This run uses the IHP SG13G2 PDK with a modified .lib file. The gates' delay, capacitance and power values were changed, so the results differ from those of the original IHP SG13G2. The other PDK files (.lef, .gds, wire RC) are unchanged.

[config.mk]
export PLATFORM = ihp-sg13g2
export DESIGN_NAME = rect_stream
export DESIGN_NICKNAME = d
export VERILOG_FILES = /design/src/rtl/rect_pkg.sv /design/src/rtl/rect_lane.sv /design/src/rtl/rect_stream.sv
export SDC_FILE = /design/constraint.sdc
export NUM_CORES = 1
export LEC_CHECK = 0
export BUFFER_PORTS_ARGS = -buffer_cell sg13g2_buf_2
export CORE_MARGIN = 20
export CORE_UTILIZATION = 55
export DETAILED_ROUTE_END_ITERATION = 10
export LIB_FILES = /design/modified/sg13g2_stdcell_typ_1p20V_25C.lib
export PLACE_DENSITY = 0.76
export SLEW_MARGIN = 15
export SYNTH_ARGS = -nofsm -noshare
export SYNTH_HDL_FRONTEND = slang
export SYNTH_SLANG_ARGS = --single-unit
[constraint.sdc]
create_clock -name clk -period 3.3 [get_ports clk]
set_input_delay 0.33 -clock clk [delete_from_list [all_inputs] [get_ports clk]]
set_output_delay 0.33 -clock clk [all_outputs]
set_load 0.05 [all_outputs]
[src/rtl/rect_pkg.sv]
// Shared definitions for the rect_stream rectifier.
//   rect_mode_t : 2-bit per-sample rectification mode.
package rect_pkg;

    typedef enum logic [1:0] {
        RECT_FULL     = 2'd0,  // |x|
        RECT_HALF_POS = 2'd1,  // x if x >= 0, else 0
        RECT_HALF_NEG = 2'd2,  // -x if x < 0, else 0
        RECT_PASS     = 2'd3   // raw bit pattern
    } rect_mode_t;

endpackage

[src/rtl/rect_lane.sv]
// Combinational rectifier for one signed sample.
//   data   : signed two's-complement sample
//   mode   : rectification mode
//   result : unsigned rectified magnitude (raw pattern in PASS)
//   sat    : result was clipped from the most-negative input
module rect_lane
    import rect_pkg::*;
#(
    parameter int unsigned N = 16
) (
    input  logic [N-1:0] data,
    input  rect_mode_t   mode,
    output logic [N-1:0] result,
    output logic         sat
);

    localparam logic [N-1:0] MinNeg = {1'b1, {(N-1){1'b0}}};
    localparam logic [N-1:0] MaxPos = {1'b0, {(N-1){1'b1}}};
    localparam logic [N-1:0] One    = {{(N-1){1'b0}}, 1'b1};

    logic         neg;
    logic         is_min;
    logic [N-1:0] mag;

    always_comb begin
        neg    = data[N-1];
        is_min = (data == MinNeg);
        // -(-2^(N-1)) is not representable, so clip it to the largest magnitude
        mag    = neg ? (is_min ? MaxPos : (~data + One)) : data;
        result = '0;
        sat    = 1'b0;
        unique case (mode)
            RECT_FULL: begin
                result = mag;
                sat    = is_min;
            end
            RECT_HALF_POS: begin
                result = neg ? '0 : data;
            end
            RECT_HALF_NEG: begin
                result = neg ? mag : '0;
                sat    = is_min;
            end
            RECT_PASS: begin
                result = data;
            end
        endcase
    end

endmodule

[src/rtl/rect_stream.sv]
// Two-stage streaming rectifier with valid/ready on both sides and
// per-channel saturating negative-sample counters.
//   clk, rst                      : clock, synchronous active-high reset
//   in_valid/in_ready/in_data     : input sample handshake, signed data
//   in_ch, mode                   : channel tag and mode, captured with the sample
//   out_valid/out_ready/out_data  : output handshake, unsigned result
//   out_ch, out_sat               : tag and clip flag travelling with the result
//   cnt_sel, cnt_clr, cnt_out     : counter select, clear pulse, registered readback
module rect_stream
    import rect_pkg::*;
#(
    parameter int unsigned N     = 16,
    parameter int unsigned CH    = 4,
    parameter int unsigned CW    = 16,
    localparam int unsigned CW_CH = (CH > 1) ? $clog2(CH) : 1
) (
    input  logic             clk,
    input  logic             rst,
    input  logic             in_valid,
    output logic             in_ready,
    input  logic [N-1:0]     in_data,
    input  logic [CW_CH-1:0] in_ch,
    input  logic [1:0]       mode,
    output logic             out_valid,
    input  logic             out_ready,
    output logic [N-1:0]     out_data,
    output logic [CW_CH-1:0] out_ch,
    output logic             out_sat,
    input  logic [CW_CH-1:0] cnt_sel,
    input  logic             cnt_clr,
    output logic [CW-1:0]    cnt_out
);

    localparam logic [CW-1:0] CntOne = {{(CW-1){1'b0}}, 1'b1};

    function automatic logic [CW_CH-1:0] clamp_ch(input logic [CW_CH-1:0] c);
        return (32'(c) >= CH) ? CW_CH'(CH - 1) : c;
    endfunction

    logic             s1_valid, s2_valid;
    logic [N-1:0]     s1_data, s2_data;
    logic [CW_CH-1:0] s1_ch, s2_ch;
    rect_mode_t       s1_mode;
    logic             s2_sat;

    logic             s1_adv, s2_adv, accept;
    logic [CW_CH-1:0] in_ch_eff, sel_eff;
    logic [N-1:0]     lane_result;
    logic             lane_sat;

    logic [CW-1:0]    cnt_q [CH];
    logic [CW-1:0]    cnt_d [CH];

    rect_lane #(
        .N(N)
    ) u_lane (
        .data  (s1_data),
        .mode  (s1_mode),
        .result(lane_result),
        .sat   (lane_sat)
    );

    always_comb begin
        s2_adv    = !s2_valid || out_ready;
        s1_adv    = !s1_valid || s2_adv;
        in_ready  = !rst && s1_adv;
        accept    = in_valid && in_ready;
        in_ch_eff = clamp_ch(in_ch);
        sel_eff   = clamp_ch(cnt_sel);
    end

    // Clear wins over the old value, but a same-cycle increment still lands on top of it.
    always_comb begin
        for (int i = 0; i < CH; i++) begin
            cnt_d[i] = cnt_q[i];
            if (cnt_clr && (sel_eff == CW_CH'(i))) begin
                cnt_d[i] = (accept && in_data[N-1] && (in_ch_eff == CW_CH'(i))) ? CntOne : '0;
            end else if (accept && in_data[N-1] && (in_ch_eff == CW_CH'(i))
                         && (cnt_q[i] != '1)) begin
                cnt_d[i] = cnt_q[i] + CntOne;
            end
        end
    end

    always_ff @(posedge clk) begin
        if (rst) begin
            s1_valid <= 1'b0;
            s2_valid <= 1'b0;
            s1_data  <= '0;
            s1_ch    <= '0;
            s1_mode  <= RECT_FULL;
            s2_data  <= '0;
            s2_ch    <= '0;
            s2_sat   <= 1'b0;
            cnt_out  <= '0;
            for (int i = 0; i < CH; i++) begin
                cnt_q[i] <= '0;
            end
        end else begin
            if (s1_adv) begin
                s1_valid <= accept;
                if (accept) begin
                    s1_data <= in_data;
                    s1_ch   <= in_ch_eff;
                    s1_mode <= rect_mode_t'(mode);
                end
            end
            // S2 only reloads while not stalled, so outputs hold under backpressure
            if (s2_adv) begin
                s2_valid <= s1_valid;
                if (s1_valid) begin
                    s2_data <= lane_result;
                    s2_ch   <= s1_ch;
                    s2_sat  <= lane_sat;
                end
            end
            for (int i = 0; i < CH; i++) begin
                cnt_q[i] <= cnt_d[i];
            end
            cnt_out <= cnt_q[sel_eff];
        end
    end

    assign out_valid = s2_valid;
    assign out_data  = s2_data;
    assign out_ch    = s2_ch;
    assign out_sat   = s2_sat;

endmodule
[ihp-sg13g2_excerpts/config.mk]
# From ihp-sg13g2/config.mk (excerpt)
# A value set with ?= is a default, which the design's own settings replace.
export DONT_USE_CELLS += \
sg13g2_lgcp_1 \
sg13g2_sighold \
sg13g2_slgcp_1 \
sg13g2_dfrbp_2
export IO_PLACER_V ?= Metal2
export IO_PLACER_H ?= Metal3
export MIN_ROUTING_LAYER    ?= Metal2
export MAX_ROUTING_LAYER    ?= Metal5
[ihp-sg13g2_excerpts/tech.lef]
# From ihp-sg13g2/lef/sg13g2_tech.lef (excerpt)
LAYER Metal2
  TYPE ROUTING ;
  DIRECTION VERTICAL ;
  PITCH 0.48 ;
  WIDTH 0.20 ;
END Metal2
LAYER Metal3
  TYPE ROUTING ;
  DIRECTION HORIZONTAL ;
  PITCH 0.42 ;
  WIDTH 0.20 ;
END Metal3
LAYER Metal4
  TYPE ROUTING ;
  DIRECTION VERTICAL ;
  PITCH 0.48 ;
  WIDTH 0.20 ;
END Metal4
LAYER Metal5
  TYPE ROUTING ;
  DIRECTION HORIZONTAL ;
  PITCH 0.42 ;
  WIDTH 0.20 ;
END Metal5
# From ihp-sg13g2/lef/sg13g2_stdcell.lef (excerpt)
SITE CoreSite
  CLASS CORE ;
  SIZE 0.48 BY 3.78 ;
END CoreSite
[ihp-sg13g2_excerpts/setRC.tcl]
# From ihp-sg13g2/setRC.tcl (excerpt)
# kohm/um and pF/um, for estimates until the routed wires are extracted.
set_layer_rc -layer Metal2 -resistance 2.53519E-03 -capacitance 1.69121E-04
set_layer_rc -layer Metal3 -resistance 1.54329E-03 -capacitance 1.82832E-04
set_layer_rc -layer Metal4 -resistance 6.31424E-04 -capacitance 1.66454E-04
set_layer_rc -layer Metal5 -resistance 6.84051E-04 -capacitance 8.57431E-05
set_wire_rc -signal -resistance 2.07259E-03 -capacitance 1.73072E-04
set_wire_rc -clock -resistance 2.48603E-03 -capacitance 1.44812E-04
[ihp-sg13g2_excerpts/modified/cells.lib]
/* modified .lib (not the original values) */
/* Excerpt of the modified library that the flow read. Cells: for some kinds of gate, the type with
   the most total area after synthesis (run 1). It also covers part of the worst setup path after
   layout (run 1). Some of that path's arcs have their delay table, with only the index points near
   the path's slews and loads. The other tables are samples, cut to their first index points.
   Everything else is left out. */
/* /design/modified/sg13g2_stdcell_typ_1p20V_25C.lib (modified) */
library (sg13g2_stdcell_typ_1p20V_25C) {
  delay_model : table_lookup;
  capacitive_load_unit (1,pf);
  leakage_power_unit : "1pW";
  time_unit : "1ns";
  voltage_unit : "1V";
  nom_voltage : 1.2;
  power_lut_template (POWER_7x7ds1) {
    variable_1 : input_transition_time;
    variable_2 : total_output_net_capacitance;
  }
  lu_table_template (TIMING_DELAY_7x7ds1) {
    variable_1 : input_net_transition;
    variable_2 : total_output_net_capacitance;
  }
  power_lut_template (passive_POWER_7x1ds1) {
    variable_1 : input_transition_time;
  }
  cell (sg13g2_a21oi_1) {
    area : 9.072;
    cell_leakage_power : 215.217;
    pin (Y) {
      direction : "output";
      function : "!((A1*A2)+B1)";
      timing () {
        related_pin : "A1";
        timing_sense : negative_unate;
        timing_type : combinational;
        cell_rise (TIMING_DELAY_7x7ds1) {
          index_1 ("0.0186, 0.0966, 0.174");
          index_2 ("0.001, 0.0234, 0.039");
          values ( \
            "0.064267, 0.244823, 0.368168", \
            "0.0995275, 0.289292, 0.413218", \
            "0.118829, 0.326679, 0.452182" \
          );
        }
      }
    }
    pin (A1) {
      direction : "input";
      capacitance : 0.00283308;
      rise_capacitance : 0.00280676;
      fall_capacitance : 0.0028594;
    }
    pin (A2) {
      direction : "input";
      capacitance : 0.00286652;
      rise_capacitance : 0.00291007;
      fall_capacitance : 0.00282297;
    }
    pin (B1) {
      direction : "input";
      capacitance : 0.00270559;
      rise_capacitance : 0.00277187;
      fall_capacitance : 0.00263932;
    }
  }
  cell (sg13g2_and2_1) {
    area : 9.072;
    cell_leakage_power : 331.64;
    pin (X) {
      direction : "output";
      function : "(A*B)";
      timing () {
        related_pin : "A";
        timing_sense : positive_unate;
        timing_type : combinational;
        cell_rise (TIMING_DELAY_7x7ds1) {
          index_1 ("0.174, 0.3294, 0.6408");
          index_2 ("0.001, 0.0234");
          values ( \
            "0.184201, 0.2929", \
            "0.230178, 0.343369", \
            "0.291484, 0.415859" \
          );
        }
      }
    }
    pin (A) {
      direction : "input";
      capacitance : 0.00266969;
      rise_capacitance : 0.00267159;
      fall_capacitance : 0.00266778;
    }
    pin (B) {
      direction : "input";
      capacitance : 0.00266293;
      rise_capacitance : 0.00271897;
      fall_capacitance : 0.00260688;
    }
  }
  cell (sg13g2_buf_1) {
    area : 7.2576;
    cell_leakage_power : 229.459;
    pin (X) {
      direction : "output";
      function : "A";
      timing () {
        related_pin : "A";
        timing_sense : positive_unate;
        timing_type : combinational;
        cell_rise (TIMING_DELAY_7x7ds1) {
          index_1 ("0.0966, 0.174");
          index_2 ("0.039, 0.0648");
          values ( \
            "0.273882, 0.37586", \
            "0.304367, 0.406516" \
          );
        }
      }
    }
    pin (A) {
      direction : "input";
      capacitance : 0.0027387;
      rise_capacitance : 0.0027742;
      fall_capacitance : 0.0027032;
    }
  }
  cell (sg13g2_buf_2) {
    area : 9.072;
    pin (X) {
      direction : "output";
      function : "A";
      timing () {
        related_pin : "A";
        timing_sense : positive_unate;
        timing_type : combinational;
        cell_rise (TIMING_DELAY_7x7ds1) {
          index_1 ("0.0966, 0.174");
          index_2 ("0.001, 0.0468, 0.078");
          values ( \
            "0.132782, 0.233907, 0.295985", \
            "0.167181, 0.270409, 0.332582" \
          );
        }
        cell_fall (TIMING_DELAY_7x7ds1) {
          index_1 ("0.0186, 0.0966");
          index_2 ("0.001, 0.0468");
          values ( \
            "0.0866877, 0.174047", \
            "0.138207, 0.227412" \
          );
        }
      }
    }
    pin (A) {
      direction : "input";
      capacitance : 0.0031693;
      rise_capacitance : 0.00322223;
      fall_capacitance : 0.00311638;
    }
  }
  cell (sg13g2_dfrbpq_1) {
    area : 48.9888;
    cell_leakage_power : 913.824;
    pin (Q) {
      direction : "output";
      function : "IQ";
      timing () {
        related_pin : "CLK";
        timing_sense : non_unate;
        timing_type : rising_edge;
        cell_rise (TIMING_DELAY_7x7ds1) {
          index_1 ("0.0186, 0.0966, 0.174");
          index_2 ("0.001, 0.0234");
          values ( \
            "0.14537, 0.206047", \
            "0.180311, 0.241523", \
            "0.204183, 0.265283" \
          );
        }
      }
    }
    pin (CLK) {
      direction : "input";
      capacitance : 0.00290816;
      rise_capacitance : 0.00311782;
      fall_capacitance : 0.00266357;
      internal_power () {
        rise_power (passive_POWER_7x1ds1) {
          index_1 ("0.0186, 0.0966, 0.174");
          values ( \
            "0.0111573, 0.0107671, 0.0107938" \
          );
        }
      }
    }
    pin (D) {
      direction : "input";
      capacitance : 0.0014906;
      rise_capacitance : 0.00148001;
      fall_capacitance : 0.00150121;
    }
    pin (RESET_B) {
      direction : "input";
      capacitance : 0.00534099;
      rise_capacitance : 0.00535142;
      fall_capacitance : 0.0053323;
    }
    ff (IQ,IQN) {
      clear : "RESET_B'";
      clocked_on : "CLK";
      next_state : "D";
    }
  }
  cell (sg13g2_dlygate4sd3_1) {
    area : 16.3296;
    pin (X) {
      direction : "output";
      function : "A";
      timing () {
        related_pin : "A";
        timing_sense : positive_unate;
        timing_type : combinational;
        cell_fall (TIMING_DELAY_7x7ds1) {
          index_1 ("0.0186, 0.0966");
          index_2 ("0.001, 0.0234");
          values ( \
            "0.509681, 0.620614", \
            "0.570947, 0.681846" \
          );
        }
      }
    }
    pin (A) {
      direction : "input";
      capacitance : 0.00181712;
      rise_capacitance : 0.00179462;
      fall_capacitance : 0.00183962;
    }
  }
  cell (sg13g2_inv_1) {
    area : 5.4432;
    cell_leakage_power : 94.5048;
    pin (Y) {
      direction : "output";
      function : "!(A)";
      timing () {
        related_pin : "A";
        timing_sense : negative_unate;
        timing_type : combinational;
        cell_rise (TIMING_DELAY_7x7ds1) {
          index_1 ("0.0966, 0.174, 0.3294");
          index_2 ("0.0234, 0.039");
          values ( \
            "0.108272, 0.146491", \
            "0.136876, 0.179551", \
            "0.181124, 0.234952" \
          );
        }
      }
    }
    pin (A) {
      direction : "input";
      capacitance : 0.0028101;
      rise_capacitance : 0.00286082;
      fall_capacitance : 0.0027594;
    }
  }
  cell (sg13g2_mux4_1) {
    area : 38.1024;
    cell_leakage_power : 1032.24;
    pin (X) {
      direction : "output";
      function : "(A0*(!S0*!S1))+(A1*(S0*!S1))+(A2*(!S0*S1))+(A3*(S0*S1))";
      timing () {
        related_pin : "A0";
        timing_sense : positive_unate;
        timing_type : combinational;
        cell_rise (TIMING_DELAY_7x7ds1) {
          index_1 ("0.0186, 0.0966");
          index_2 ("0.001, 0.0234, 0.039");
          values ( \
            "0.151242, 0.238893, 0.288356", \
            "0.187491, 0.275289, 0.324772" \
          );
        }
      }
      internal_power () {
        related_pin : "S1";
        rise_power (POWER_7x7ds1) {
          index_1 ("0.0186, 0.0966");
          index_2 ("0.001, 0.0234");
          values ( \
            "0.00862631, 0.00897338", \
            "0.00896665, 0.00938703" \
          );
        }
      }
    }
    pin (A0) {
      direction : "input";
      capacitance : 0.00367277;
      rise_capacitance : 0.00373016;
      fall_capacitance : 0.00361537;
    }
    pin (A1) {
      direction : "input";
      capacitance : 0.00364286;
      rise_capacitance : 0.00369673;
      fall_capacitance : 0.003589;
    }
    pin (A2) {
      direction : "input";
      capacitance : 0.00367099;
      rise_capacitance : 0.0037261;
      fall_capacitance : 0.00361588;
    }
    pin (A3) {
      direction : "input";
      capacitance : 0.00375251;
      rise_capacitance : 0.00380607;
      fall_capacitance : 0.00369893;
    }
    pin (S0) {
      direction : "input";
      capacitance : 0.0108884;
      rise_capacitance : 0.0129765;
      fall_capacitance : 0.00880031;
    }
    pin (S1) {
      direction : "input";
      capacitance : 0.00662383;
      rise_capacitance : 0.00669676;
      fall_capacitance : 0.0065509;
    }
  }
  cell (sg13g2_nand2_1) {
    area : 7.2576;
    cell_leakage_power : 157.616;
    pin (Y) {
      direction : "output";
      function : "!(A*B)";
      timing () {
        related_pin : "A";
        timing_sense : negative_unate;
        timing_type : combinational;
        cell_rise (TIMING_DELAY_7x7ds1) {
          index_1 ("0.0186, 0.0966");
          index_2 ("0.001, 0.0234, 0.039");
          values ( \
            "0.0318052, 0.121604, 0.182134", \
            "0.0611878, 0.181318, 0.244007" \
          );
        }
      }
    }
    pin (A) {
      direction : "input";
      capacitance : 0.00294365;
      rise_capacitance : 0.00298619;
      fall_capacitance : 0.0029011;
    }
    pin (B) {
      direction : "input";
      capacitance : 0.00303768;
      rise_capacitance : 0.00315795;
      fall_capacitance : 0.0029174;
    }
  }
  cell (sg13g2_nor2_1) {
    area : 7.2576;
    cell_leakage_power : 219.747;
    pin (Y) {
      direction : "output";
      function : "!(A+B)";
      timing () {
        related_pin : "A";
        timing_sense : negative_unate;
        timing_type : combinational;
        cell_rise (TIMING_DELAY_7x7ds1) {
          index_1 ("0.0186, 0.0966");
          index_2 ("0.001, 0.0234");
          values ( \
            "0.0415284, 0.171188", \
            "0.0649545, 0.202" \
          );
        }
      }
      internal_power () {
        related_pin : "B";
        rise_power (POWER_7x7ds1) {
          index_1 ("0.0186, 0.0966, 0.174");
          index_2 ("0.001, 0.0234, 0.039");
          values ( \
            "0.00206115, 0.00244667, 0.00244898", \
            "0.00198418, 0.00221294, 0.00224572", \
            "0.00212636, 0.00219253, 0.0022101" \
          );
        }
      }
    }
    pin (A) {
      direction : "input";
      capacitance : 0.00340556;
      rise_capacitance : 0.00337364;
      fall_capacitance : 0.00343748;
    }
    pin (B) {
      direction : "input";
      capacitance : 0.00326935;
      rise_capacitance : 0.0033519;
      fall_capacitance : 0.00318678;
    }
  }
  cell (sg13g2_o21ai_1) {
    area : 9.072;
    cell_leakage_power : 158.3;
    pin (Y) {
      direction : "output";
      function : "!((A1+A2)*B1)";
      timing () {
        related_pin : "A1";
        timing_sense : negative_unate;
        timing_type : combinational;
        cell_rise (TIMING_DELAY_7x7ds1) {
          index_1 ("0.0186, 0.0966");
          index_2 ("0.001, 0.0234, 0.039");
          values ( \
            "0.0855571, 0.286243, 0.42366", \
            "0.122046, 0.327721, 0.4655" \
          );
        }
      }
    }
    pin (A1) {
      direction : "input";
      capacitance : 0.00465274;
      rise_capacitance : 0.00478057;
      fall_capacitance : 0.00452491;
    }
    pin (A2) {
      direction : "input";
      capacitance : 0.00461003;
      rise_capacitance : 0.00486801;
      fall_capacitance : 0.00435205;
    }
    pin (B1) {
      direction : "input";
      capacitance : 0.00442929;
      rise_capacitance : 0.00455348;
      fall_capacitance : 0.0043051;
    }
  }
  cell (sg13g2_or3_1) {
    area : 12.7008;
    cell_leakage_power : 215.804;
    pin (X) {
      direction : "output";
      function : "(A+B+C)";
      timing () {
        related_pin : "A";
        timing_sense : positive_unate;
        timing_type : combinational;
        cell_rise (TIMING_DELAY_7x7ds1) {
          index_1 ("0.0186, 0.0966, 0.174");
          index_2 ("0.001, 0.0234, 0.039");
          values ( \
            "0.071012, 0.145417, 0.193498", \
            "0.115986, 0.190825, 0.238862", \
            "0.146563, 0.222603, 0.270598" \
          );
        }
      }
    }
    pin (A) {
      direction : "input";
      capacitance : 0.00254235;
      rise_capacitance : 0.00255271;
      fall_capacitance : 0.00253199;
    }
    pin (B) {
      direction : "input";
      capacitance : 0.00247708;
      rise_capacitance : 0.00251309;
      fall_capacitance : 0.00244106;
    }
    pin (C) {
      direction : "input";
      capacitance : 0.00235502;
      rise_capacitance : 0.0024494;
      fall_capacitance : 0.00226064;
    }
  }
  cell (sg13g2_tiehi) {
    area : 7.2576;
    cell_leakage_power : 149.811;
    pin (L_HI) {
      direction : "output";
      function : "1";
    }
  }
  cell (sg13g2_xnor2_1) {
    area : 14.5152;
    cell_leakage_power : 512.237;
    pin (Y) {
      direction : "output";
      function : "!(A^B)";
      timing () {
        related_pin : "A";
        timing_sense : non_unate;
        timing_type : combinational;
        cell_rise (TIMING_DELAY_7x7ds1) {
          index_1 ("0.0186, 0.0966, 0.174");
          index_2 ("0.001, 0.0234");
          values ( \
            "0.0641874, 0.21997", \
            "0.0966866, 0.257928", \
            "0.116876, 0.290713" \
          );
        }
      }
    }
    pin (A) {
      direction : "input";
      capacitance : 0.00539692;
      rise_capacitance : 0.00542878;
      fall_capacitance : 0.00536506;
    }
    pin (B) {
      direction : "input";
      capacitance : 0.00488478;
      rise_capacitance : 0.00490523;
      fall_capacitance : 0.00486433;
    }
  }
}
# results with the modified .lib
### Word-level counts from Yosys, hierarchy flattened

Memory sizes are Yosys's and may differ from the RTL's. A register that Yosys moved wholly into a read port is not among the register bits.
Index checks and enable logic that the tools add are counted.

* bits in registers: 41
* bits in writable memories: 64
* bits of input ports: 27
* output and inout port bits: 37
* word-level logic and storage cells: 84
* memories kept: 1

* $add $sub $neg: 5
* eq/ne operators: 14
* mux-type cells: 25
* bitwise logic cells: 5
* reduce and logical (&&, ||, !) cells: 26

Memories
* cnt_q: depth 4, bits a word 16, read ports 5, clocked after Yosys merged registers in 1, wr ports 4, RTL line rect_stream.sv:51 `logic [CW-1:0] cnt_q [CH];`

Operator list (number)
* 16-bit two-way mux: 15
* 16-bit by 1-bit adder with 16-bit output (second input constant): 5
* 16-bit != test (second input constant): 4
* 16-bit case mux with 4 select lines: 1
* 16-bit equality test (second input constant): 1
* 16-bit inverter: 1
* 1-bit logical AND: 15
* 15-bit two-way mux: 1
* 2-bit equality test (second input constant): 6
* 1-bit two-way mux: 8
* 2-bit by 1-bit equality test with 1-bit output (second input constant): 3
* 2-bit zero test: 3
* 1-bit OR: 4
* 2-bit AND reduction: 2
* 1-bit zero test: 3
* 1-bit logical OR: 2
* 2-bit OR reduction: 1

### Logic depth before layout (Yosys ltp)

Gate-level depths: netlist (run 1).

* depth in word-level cells: 11
* mapped depth: 8
* mapped depth without buffers: 5

### Hierarchy

From an unflattened synthesis (run 1), not the netlist that was laid out.

* cell total of the unflattened synthesis: 749
* area total of the unflattened synthesis: 12230.7 µm²

Modules (own cells, without submodules)
* rect_stream: times used 1, cells each 653, area an instance 11338.2 µm², sequential area each 5927.6 µm²
* rect_lane: times used 1, cells each 96, area an instance 892.5 µm², sequential area each 0.0 µm²

### Worst setup path before layout (run 1)

No wires, ideal clock.

* kind: in2reg
* start point: input port out_ready
* end point: memory cnt_q[1][13]
* library setup time: 0.116 ns
* data arrival time: 1.642 ns
* required time: 3.184 ns
* slack: 1.543 ns
* stages: 7
* buffers on the path: 2
* cell sequence: nand3b_1 > buf_8 > nand4_1 > buf_4 > nor4_2 > and3_1 > mux2_2

RTL lines
* from (decl): RTL line rect_stream.sv:25 `input logic out_ready,`
* to (decl): RTL line rect_stream.sv:51

### Worst setup path after layout (run 1)

* start point: input port rst
* end point: output port in_ready

* longest elaborated chain between the ends: 2

Ends and longest elaborated chain
* from (decl): RTL line rect_stream.sv:18 `input logic rst,`
* 1-bit zero test: RTL line rect_stream.sv:66 `in_ready = !rst && s1_adv;`
* 1-bit logical AND: RTL line rect_stream.sv:66
* to (decl): RTL line rect_stream.sv:20 `output logic in_ready,`

Every way passes these cells.

### The excerpt's cells in the synthesized netlist (run 1)

Cells by type
* dfrbpq_1: number 121, area 5927.6 µm²
* mux4_1: number 16, area 609.6 µm²
* nor2_1: number 70, area 508.0 µm²
* o21ai_1: number 55, area 499.0 µm²
* nand2_1: number 66, area 479.0 µm²
* a21oi_1: number 45, area 408.2 µm²
* xnor2_1: number 28, area 406.4 µm²
* and2_1: number 29, area 263.1 µm²
* buf_1: number 27, area 196.0 µm²
* buf_2: number 17, area 154.2 µm²
* inv_1: number 28, area 152.4 µm²
* or3_1: number 11, area 139.7 µm²
* tiehi: number 1, area 7.3 µm²
* types not in the excerpt (22): number 212, area 2518.3 µm²
* all cells: number 726, area 12268.9 µm²

### Worst setup path after layout (run 1), arc by arc

Extracted parasitics: loads include the wires, and delays are computed at the effective capacitance, not at the whole load.

* kind: in2out
* arrival at the input port: 0.3300 ns

Arcs
* dlygate4sd3_1: pins A->X, edges fall->fall, input wire delay 0.0001 ns, input slew 0.0001 ns, output load 0.0066 pF, arc delay 0.5230 ns, arrival at the output 0.8530 ns
* buf_2: pins A->X, edges fall->fall, input wire delay 0.0001 ns, input slew 0.0665 ns, output load 0.0453 pF, arc delay 0.2030 ns, arrival at the output 1.0561 ns
* inv_1: pins A->Y, edges fall->rise, input wire delay 0.0010 ns, input slew 0.1170 ns, output load 0.0293 pF, arc delay 0.1306 ns, arrival at the output 1.1877 ns
* buf_1: pins A->X, edges rise->rise, input wire delay 0.0001 ns, input slew 0.1139 ns, output load 0.0469 pF, arc delay 0.3113 ns, arrival at the output 1.4991 ns
* and2_1: pins A->X, edges rise->rise, input wire delay 0.0006 ns, input slew 0.2782 ns, output load 0.0120 pF, arc delay 0.2701 ns, arrival at the output 1.7698 ns
* buf_2: pins A->X, edges rise->rise, input wire delay 0.0001 ns, input slew 0.1013 ns, output load 0.0545 pF, arc delay 0.2509 ns, arrival at the output 2.0208 ns

* data arrival time: 2.0217 ns
* required time: 2.9700 ns
* slack: 0.9483 ns

# results with the modified .lib
==> impl_metrics.env, run 1 <==
export IMPL_coreArea_sq_um=21370
export IMPL_yosysTopAreaCellShare_pct=48.31
export IMPL_buffer_count_from_post_cts_setup_fixing=0
export IMPL_post_synth_xor_area_fraction_pct=3.668
export IMPL_first_pass_grt_wire_length_mm=39.45
export IMPL_synthFlopType="dfrbpq_1"
export IMPL_initial_core_util_pct=57.40
export IMPL_grt_remaining_overflow=0
export IMPL_clock_sink_count=121
export IMPL_pin_count=64
export IMPL_die_height_um=189.4
export IMPL_clock_tree_buffer_depth=3
export IMPL_run_status="finished with violations"
export IMPL_worst_slew_pin_slew_ps=767.5
export IMPL_most_frequently_used_cell_type_in_the_post_synthesis_netlist="dfrbpq_1"
export IMPL_num_rows=38
export IMPL_ys_warn_count=1
export IMPL_gpl_final_weighted_congestion=0.5067
export IMPL_layout_filler_cells=936
export IMPL_vias=6041
export IMPL_area_growth_synth_to_final_pct=25.75
export IMPL_cp_start_kind="input port"
export IMPL_synth_cell_area_sq_um=12270
export IMPL_nWellTaps=0
export IMPL_number_of_global_route_vias_before_repair=5917
export IMPL_die_outline_area_sq_um=35860
export IMPL_synth_avg_cell_area_sq_um=16.90
export IMPL_avgViaCountPerCell=6.164
export IMPL_io_buffer_count=63
export IMPL_drt_antenna_violating_nets=0
export IMPL_clk_insertion_delay_late_ps=600
export IMPL_worst_clock_skew_ps=6.696
export IMPL_synth_area_leaders="dfrbpq_1 (48%), mux4_1 (5.0%), nor2_1 (4.1%), o21ai_1 (4.1%), nand2_1 (3.9%)"
export IMPL_worst_setup_ep_type="output pin"
export IMPL_critical_path_peak_fanout=8
export IMPL_totalNegativeSetupSlack_ps=0
export IMPL_post_synth_inst_count=726
export IMPL_largest_family_of_logic_cells_by_synthesized_area="simple AND/OR/NAND/NOR gates"
export IMPL_drv_max_cap_violation_count=0
export IMPL_yosys_area_share_simple_pct=26.69
export IMPL_synth_top_cell_by_area="dfrbpq_1"
export IMPL_routedWlPerCell_um=25.74
export IMPL_grt_antenna_before_repair=0
export IMPL_slew_headroom_pct=69.39
export IMPL_number_of_unique_standard_cell_types_used_by_synthesis=35
export IMPL_clk_pin_slew_ps=30
export IMPL_cts_root_buffer="buf_8"
export IMPL_detail_route_wirelength_mm=25.23
export IMPL_timing_fmax_mhz=425.2
export IMPL_num_antenna_cells=0
export IMPL_htree_levels=5
export IMPL_grt_max_degree=17
export IMPL_finalHoldViolCount=0
export IMPL_ys_seq_elements=121
export IMPL_detailed_router_s_first_iteration_violation_count=438
export IMPL_yosysSeqAreaShare_pct=48.31
export IMPL_synth_mux_area_fraction_pct=6.167
export IMPL_ir_drop_uv=8241
export IMPL_powerDensity_nw_per_um2=318.1
export IMPL_holdCritPathClass="input port to flip-flop"
export IMPL_cts_buffers_inserted=49
export IMPL_synth_compound_area_share_pct=9.568
export IMPL_period_share_pct=71.26
export IMPL_final_nets=1002
export IMPL_critPathKind="input port to output pin"
export IMPL_maxSlewViolCount=0
export IMPL_p_leak_nw=1113
export IMPL_violated_checks="max-fanout violations"
export IMPL_worstPathArrival_ps=2020
export IMPL_grt_total_usage_pct=9.468
export IMPL_synth_commonest_cells="dfrbpq_1 (121), nor2_1 (70), nand2_1 (66)"
export IMPL_hold_ws_ps=47.83
export IMPL_drc_errors=0
export IMPL_drv_fanout=1
export IMPL_firstDrtPassIters=5
export IMPL_finalSetupViolCount=0
export IMPL_dp_hpwl_mm=18.71
export IMPL_drive_above_1_share_pct=13.37
export IMPL_grt_setup_unrepaired="false"
export IMPL_final_period_minus_worst_setup_slack_ps=2352
export IMPL_worst_ep_required_time_ps=2970
export IMPL_die_width_um=189.4
export IMPL_clock_tree_from_tritoncts="built"
## path summary, 6_finish.rpt
kind                               from                        to  slack, ps  depth (start not counted)
hold reg to reg   s1_ch[0]$_SDFFE_PP0P_     s1_ch[0]$_SDFFE_PP0P_        320                          2
setup / recovery                    rst                  in_ready        950                          6
hold / removal                 in_ch[1]     s1_ch[1]$_SDFFE_PP0P_         50                          3
setup reg to reg  s1_valid$_SDFFE_PP0P_  cnt_q[1][5]$_SDFFE_PP0P_       1270                          6
## logic make-up after synthesis
family / after synthesis
AOI/OAI and AO/OA: 120
xor gates and xnor gates: 31
buffers and inverters: 81
DFF: 121
muxes: 24
other: 1
and+or+nand+nor: 348
## critical path, cell delays in order
cell and delay [ps]:
dlygate4sd3_1 520, buf_2 200, inv_1 130, buf_1 310, and2_1 270, buf_2 250
## where the power goes
group | total, W | switching, W | internal (W)
Clock | 0.00258 | 0.000624 | 0.00195
Sequential | 0.00206 | 0.0000211 | 0.00204
Combinational | 0.000270 | 0.000152 | 0.000117
Total | 0.00491 | 0.000798 | 0.00411
## stage by stage
step	utilization, %	setup WS [ps]	total power [W]	cell area (sq um)	instances
final	72.18	948.3	0.004907	15430	980
after global placement	63.32	1095	0.002317	13530	904
after floorplan	-	1543	0.002267	13140	846
after global routing	72.18	890.4	0.005020	15430	980
after detailed placement	63.32	1073	0.002323	13530	904
after CTS	72.18	965.5	0.004922	15430	980
## registers in the layout (all words and copies together) (netlist names)
| register | flops |
|---|---|
| s1_ch | 2 |
| s1_mode | 2 |
| s1_data | 16 |
| out_ch | 2 |
| s1_valid | 1 |
| out_data | 16 |
| cnt_q | 64 |
| cnt_out | 16 |
| out_sat | 1 |
| out_valid | 1 |
## layout make-up
class | instances | area (sq um) | share of cell area (%)
Timing Repair Buffer | 131 | 1246 | 8.080
Inverter | 28 | 152.4 | 0.9879
Multi-Input combinational cell | 523 | 5655 | 36.66
Clock buffer | 56 | 1568 | 10.16
Tie cell | 121 | 878.2 | 5.692
Sequential cell | 121 | 5928 | 38.42
## timing repair
item / in CTS / in global routing
hold endpoints to repair: 23 / 0
gates resized for setup: 0 / 0
hold buffers: 20 / 0
## layer usage
metal	wire [um]	GRT usage, %	share of wire (%)
Metal2	12980	24.10	51
Metal3	11130	14.63	44
Metal4	1121	0.2355	4.4
Metal5	0	0	0
## layout by cell type, fill, tap and decap left out, types with 2 or more instances in the layout
cell           Yosys  layout
nand3b_1           3       3
nor2b_1           10      10
buf_16             0      16
nand4_1           28      28
nor3_2             2       2
or2_1              5       5
nand2_1           66      66
nor2_1            70      70
dfrbpq_1         121     121
inv_1             28      28
a21oi_1           45      45
a21o_1            11      11
buf_8              5      33
nand2b_1           6       6
o21ai_1           55      55
and3_1            15      15
xnor2_1           28      28
and4_1             7       7
mux2_1             7       7
nand3_1           29      29
dlygate4sd3_1      0      20
and2_1            29      29
mux4_1            16      16
nor4_2             8       8
tiehi              1     121
buf_1             27      48
or3_1             11      11
xor2_1             3       3
buf_2             17      70
nor4_1            26      26
nor3_1            31      31
a221oi_1           8       8
(Power assumes the default switching activity.)
==> inputs of run 2 (changes only) <==
- CORE_UTILIZATION: 55 -> 54
- PLACE_DENSITY: 0.76 -> 0.78
- clock period: 3.3 -> 2 ns (I/O delays scaled with it)
# results with the modified .lib
==> run 2 against run 1 <==
Against the previous run: the run still ends with max-fanout violations unresolved; clock power rose by 66%; cell count rose by 2.1%; power rose by 66%; first-iteration DRC count fell by 14%; register-to-register slack got worse by 1100 ps; highest routed layer is now Metal5; utilization fell by 1.4 points.
==> impl_metrics.env, run 2 (synthesized netlist as in run 1, its figures left out) <==
export IMPL_run_status="finished with violations"
export IMPL_violated_checks="max-fanout violations"
export IMPL_swShare_pct=16.39
export IMPL_drive_above_1_share_pct=14.19
export IMPL_largest_register_ff_count=64
export IMPL_regToRegSetupSlack_ps=150
export IMPL_die_height_um=190.7
export IMPL_cts_root_buffer="buf_8"
export IMPL_area_growth_synth_to_final_pct=27.79
export IMPL_grt_util_metal3_pct=14.24
export IMPL_first_pass_grt_wire_length_mm=38.79
export IMPL_top_register_by_number_of_flip_flops="cnt_q"
export IMPL_cp_endpoint="in_ready"
export IMPL_r2r_end="cnt_q[3][2]$_SDFFE_PP0P_"
export IMPL_dp_hpwl_mm=17.74
export IMPL_final_cell_mix="dfrbpq_1 (121), tiehi (121), buf_2 (75)"
export IMPL_slew_headroom_pct=79.16
export IMPL_globalRoutemetal4Util_pct=0.02466
export IMPL_layout_cells_non_filler=1001
export IMPL_worst_clock_skew_ps=8.164
export IMPL_worst_r2r_path_depth=6
export IMPL_comb_power_share_pct=5.6
export IMPL_critPathKind="input port to output pin"
export IMPL_clock_sink_count=121
export IMPL_clock_tree_from_tritoncts="built"
export IMPL_detailed_router_s_first_iteration_violation_count=376
export IMPL_htree_levels=5
export IMPL_finalHoldViolCount=0
export IMPL_part_of_the_power_in_the_clock_network_pct=52.6
export IMPL_num_antenna_cells=0
export IMPL_grt_antenna_before_repair=0
export IMPL_avgViaCountPerCell=5.944
export IMPL_ir_drop_uv=5933
export IMPL_final_nets=1023
export IMPL_powerDensity_nw_per_um2=518.3
export IMPL_maxSlewViolCount=0
export IMPL_drv_fanout=1
export IMPL_num_rows=39
export IMPL_drt_antenna_violating_nets=0
export IMPL_grt_max_degree=17
export IMPL_nWellTaps=0
export IMPL_p_leak_nw=1205
export IMPL_metal2_usage_pct=24.01
export IMPL_grt_setup_unrepaired="false"
export IMPL_place_inst=919
export IMPL_drv_max_cap_violation_count=0
export IMPL_clk_insertion_delay_late_ps=600
export IMPL_finalSetupViolCount=0
export IMPL_critical_path_peak_fanout=4
export IMPL_die_width_um=190.7
export IMPL_sequentialPowerShare_pct=41.8
export IMPL_total_power_w=0.008126
export IMPL_vias=5950
export IMPL_clk_pin_slew_ps=40
export IMPL_number_of_global_route_vias_before_repair=5911
export IMPL_hold_path_startpoint="rst"
export IMPL_layout_core_utilization_pct=70.79
export IMPL_grt_busiest_layer="Metal2"
export IMPL_cp_start_kind="input port"
export IMPL_timing_fmax_mhz=527.7
export IMPL_drc_errors=0
export IMPL_worstPathArrival_ps=1700
export IMPL_worst_slew_pin_slew_ps=522.5
export IMPL_pin_count=64
export IMPL_clock_tree_buffer_depth=3
export IMPL_worst_ep_required_time_ps=1800
export IMPL_totalNegativeSetupSlack_ps=0
export IMPL_worst_setup_ep_type="output pin"
export IMPL_r2r_start="cnt_q[3][1]$_SDFFE_PP0P_"
export IMPL_initial_core_util_pct=55.39
export IMPL_coreArea_sq_um=22150
export IMPL_grt_remaining_overflow=0
export IMPL_firstDrtPassIters=5
export IMPL_switchingPower_w=0.001332
export IMPL_die_outline_area_sq_um=36380
export IMPL_final_period_minus_worst_setup_slack_ps=1895
export IMPL_holdCritPathClass="input port to flip-flop"
export IMPL_routedWlPerCell_um=24.74
export IMPL_detail_route_wirelength_mm=24.77
export IMPL_cts_buffers_inserted=49
export IMPL_period_share_pct=94.75
export IMPL_worstSetupStartpoint="out_ready"
export IMPL_internal_power_w=0.006793
export IMPL_gpl_final_weighted_congestion=0.5001
export IMPL_io_buffer_count=63
export IMPL_grt_total_usage_pct=9.287
run 2: cell types whose count changed in the layout (fill, tap and decap cells not counted):
cell | previous run | this run
buf_2 | 70 | 75
buf_1 | 48 | 55
dlygate4sd3_1 | 20 | 23
buf_8 | 33 | 35
buf_4 | 0 | 4
run 2: worst max-delay path, cell delays in order:
cell           delay [ps]
dlygate4sd3_1         520
buf_2                 130
nand3b_1              280
buf_2                 220
and2_1                160
buf_4                 180
run 2: power by group through the flow:
stage          combinational (W)  sequential [W]  clock (W)
2_1_floorplan           0.000289         0.00345          0
3_3_place_gp            0.000402         0.00343          0
3_5_place_dp            0.000404         0.00343          0
4_1_cts                 0.000443         0.00339    0.00430
5_1_grt                 0.000491         0.00340    0.00444
6_report                0.000456         0.00340    0.00427
run 2: area by class of cell:
class | count | area (sq um)
flip-flops and latches | 121 | 5928
multi-input cells | 523 | 5655
repair buffers | 152 | 1497
clock buffers | 56 | 1568
tie cells | 121 | 878.2
inverters | 28 | 152.4
fillers | 992 | 6470
run 2: worst min-delay path by stage:
| stage | end | slack (ps) | depth (start not counted) |
|---|---|---|---|
| finish | s1_data[15]$_SDFFE_PP0P_ | 100 | 3 |
| global route | s1_ch[1]$_SDFFE_PP0P_ | 90 | 3 |
| CTS | s1_data[15]$_SDFFE_PP0P_ | 60 | 3 |
| floorplan | cnt_q[0][9]$_SDFFE_PP0P_ | 290 | 2 |
| detailed placement | out_data[8]$_SDFFE_PP0P_ | 310 | 2 |
| global placement | out_data[8]$_SDFFE_PP0P_ | 310 | 2 |
run 2: timing repair:
action                                  in CTS  in global routing
setup buffers                                1                  2
gates resized for setup                      0                  3
hold buffers                                23                  0
pin swaps                                    1                  2
endpoints found under the setup margin       1                  7
endpoints found under the hold margin       24                  0
cloned                                       0                  0
run 2: routing by layer:
layer   routed length [um]  vias to the layer above
Metal1                   -                     3114
Metal4                 815                        2
Metal5                   6                        -
Metal2               13420                     2678
Metal3               10520                      156
run 2: per-stage QoR:
| stage | hold slack, ps | setup slack, ps | instance area (sq um) |
|---|---|---|---|
| after floorplan | 285.5 | 260.0 | 13140 |
| after global placement | 305.3 | 143.3 | 13690 |
| after detailed placement | 308.2 | 15.53 | 13700 |
| after CTS | 56.41 | 63.03 | 15650 |
| after global routing | 87.83 | 6.852 | 15680 |
| final | 103.0 | 105.0 | 15680 |
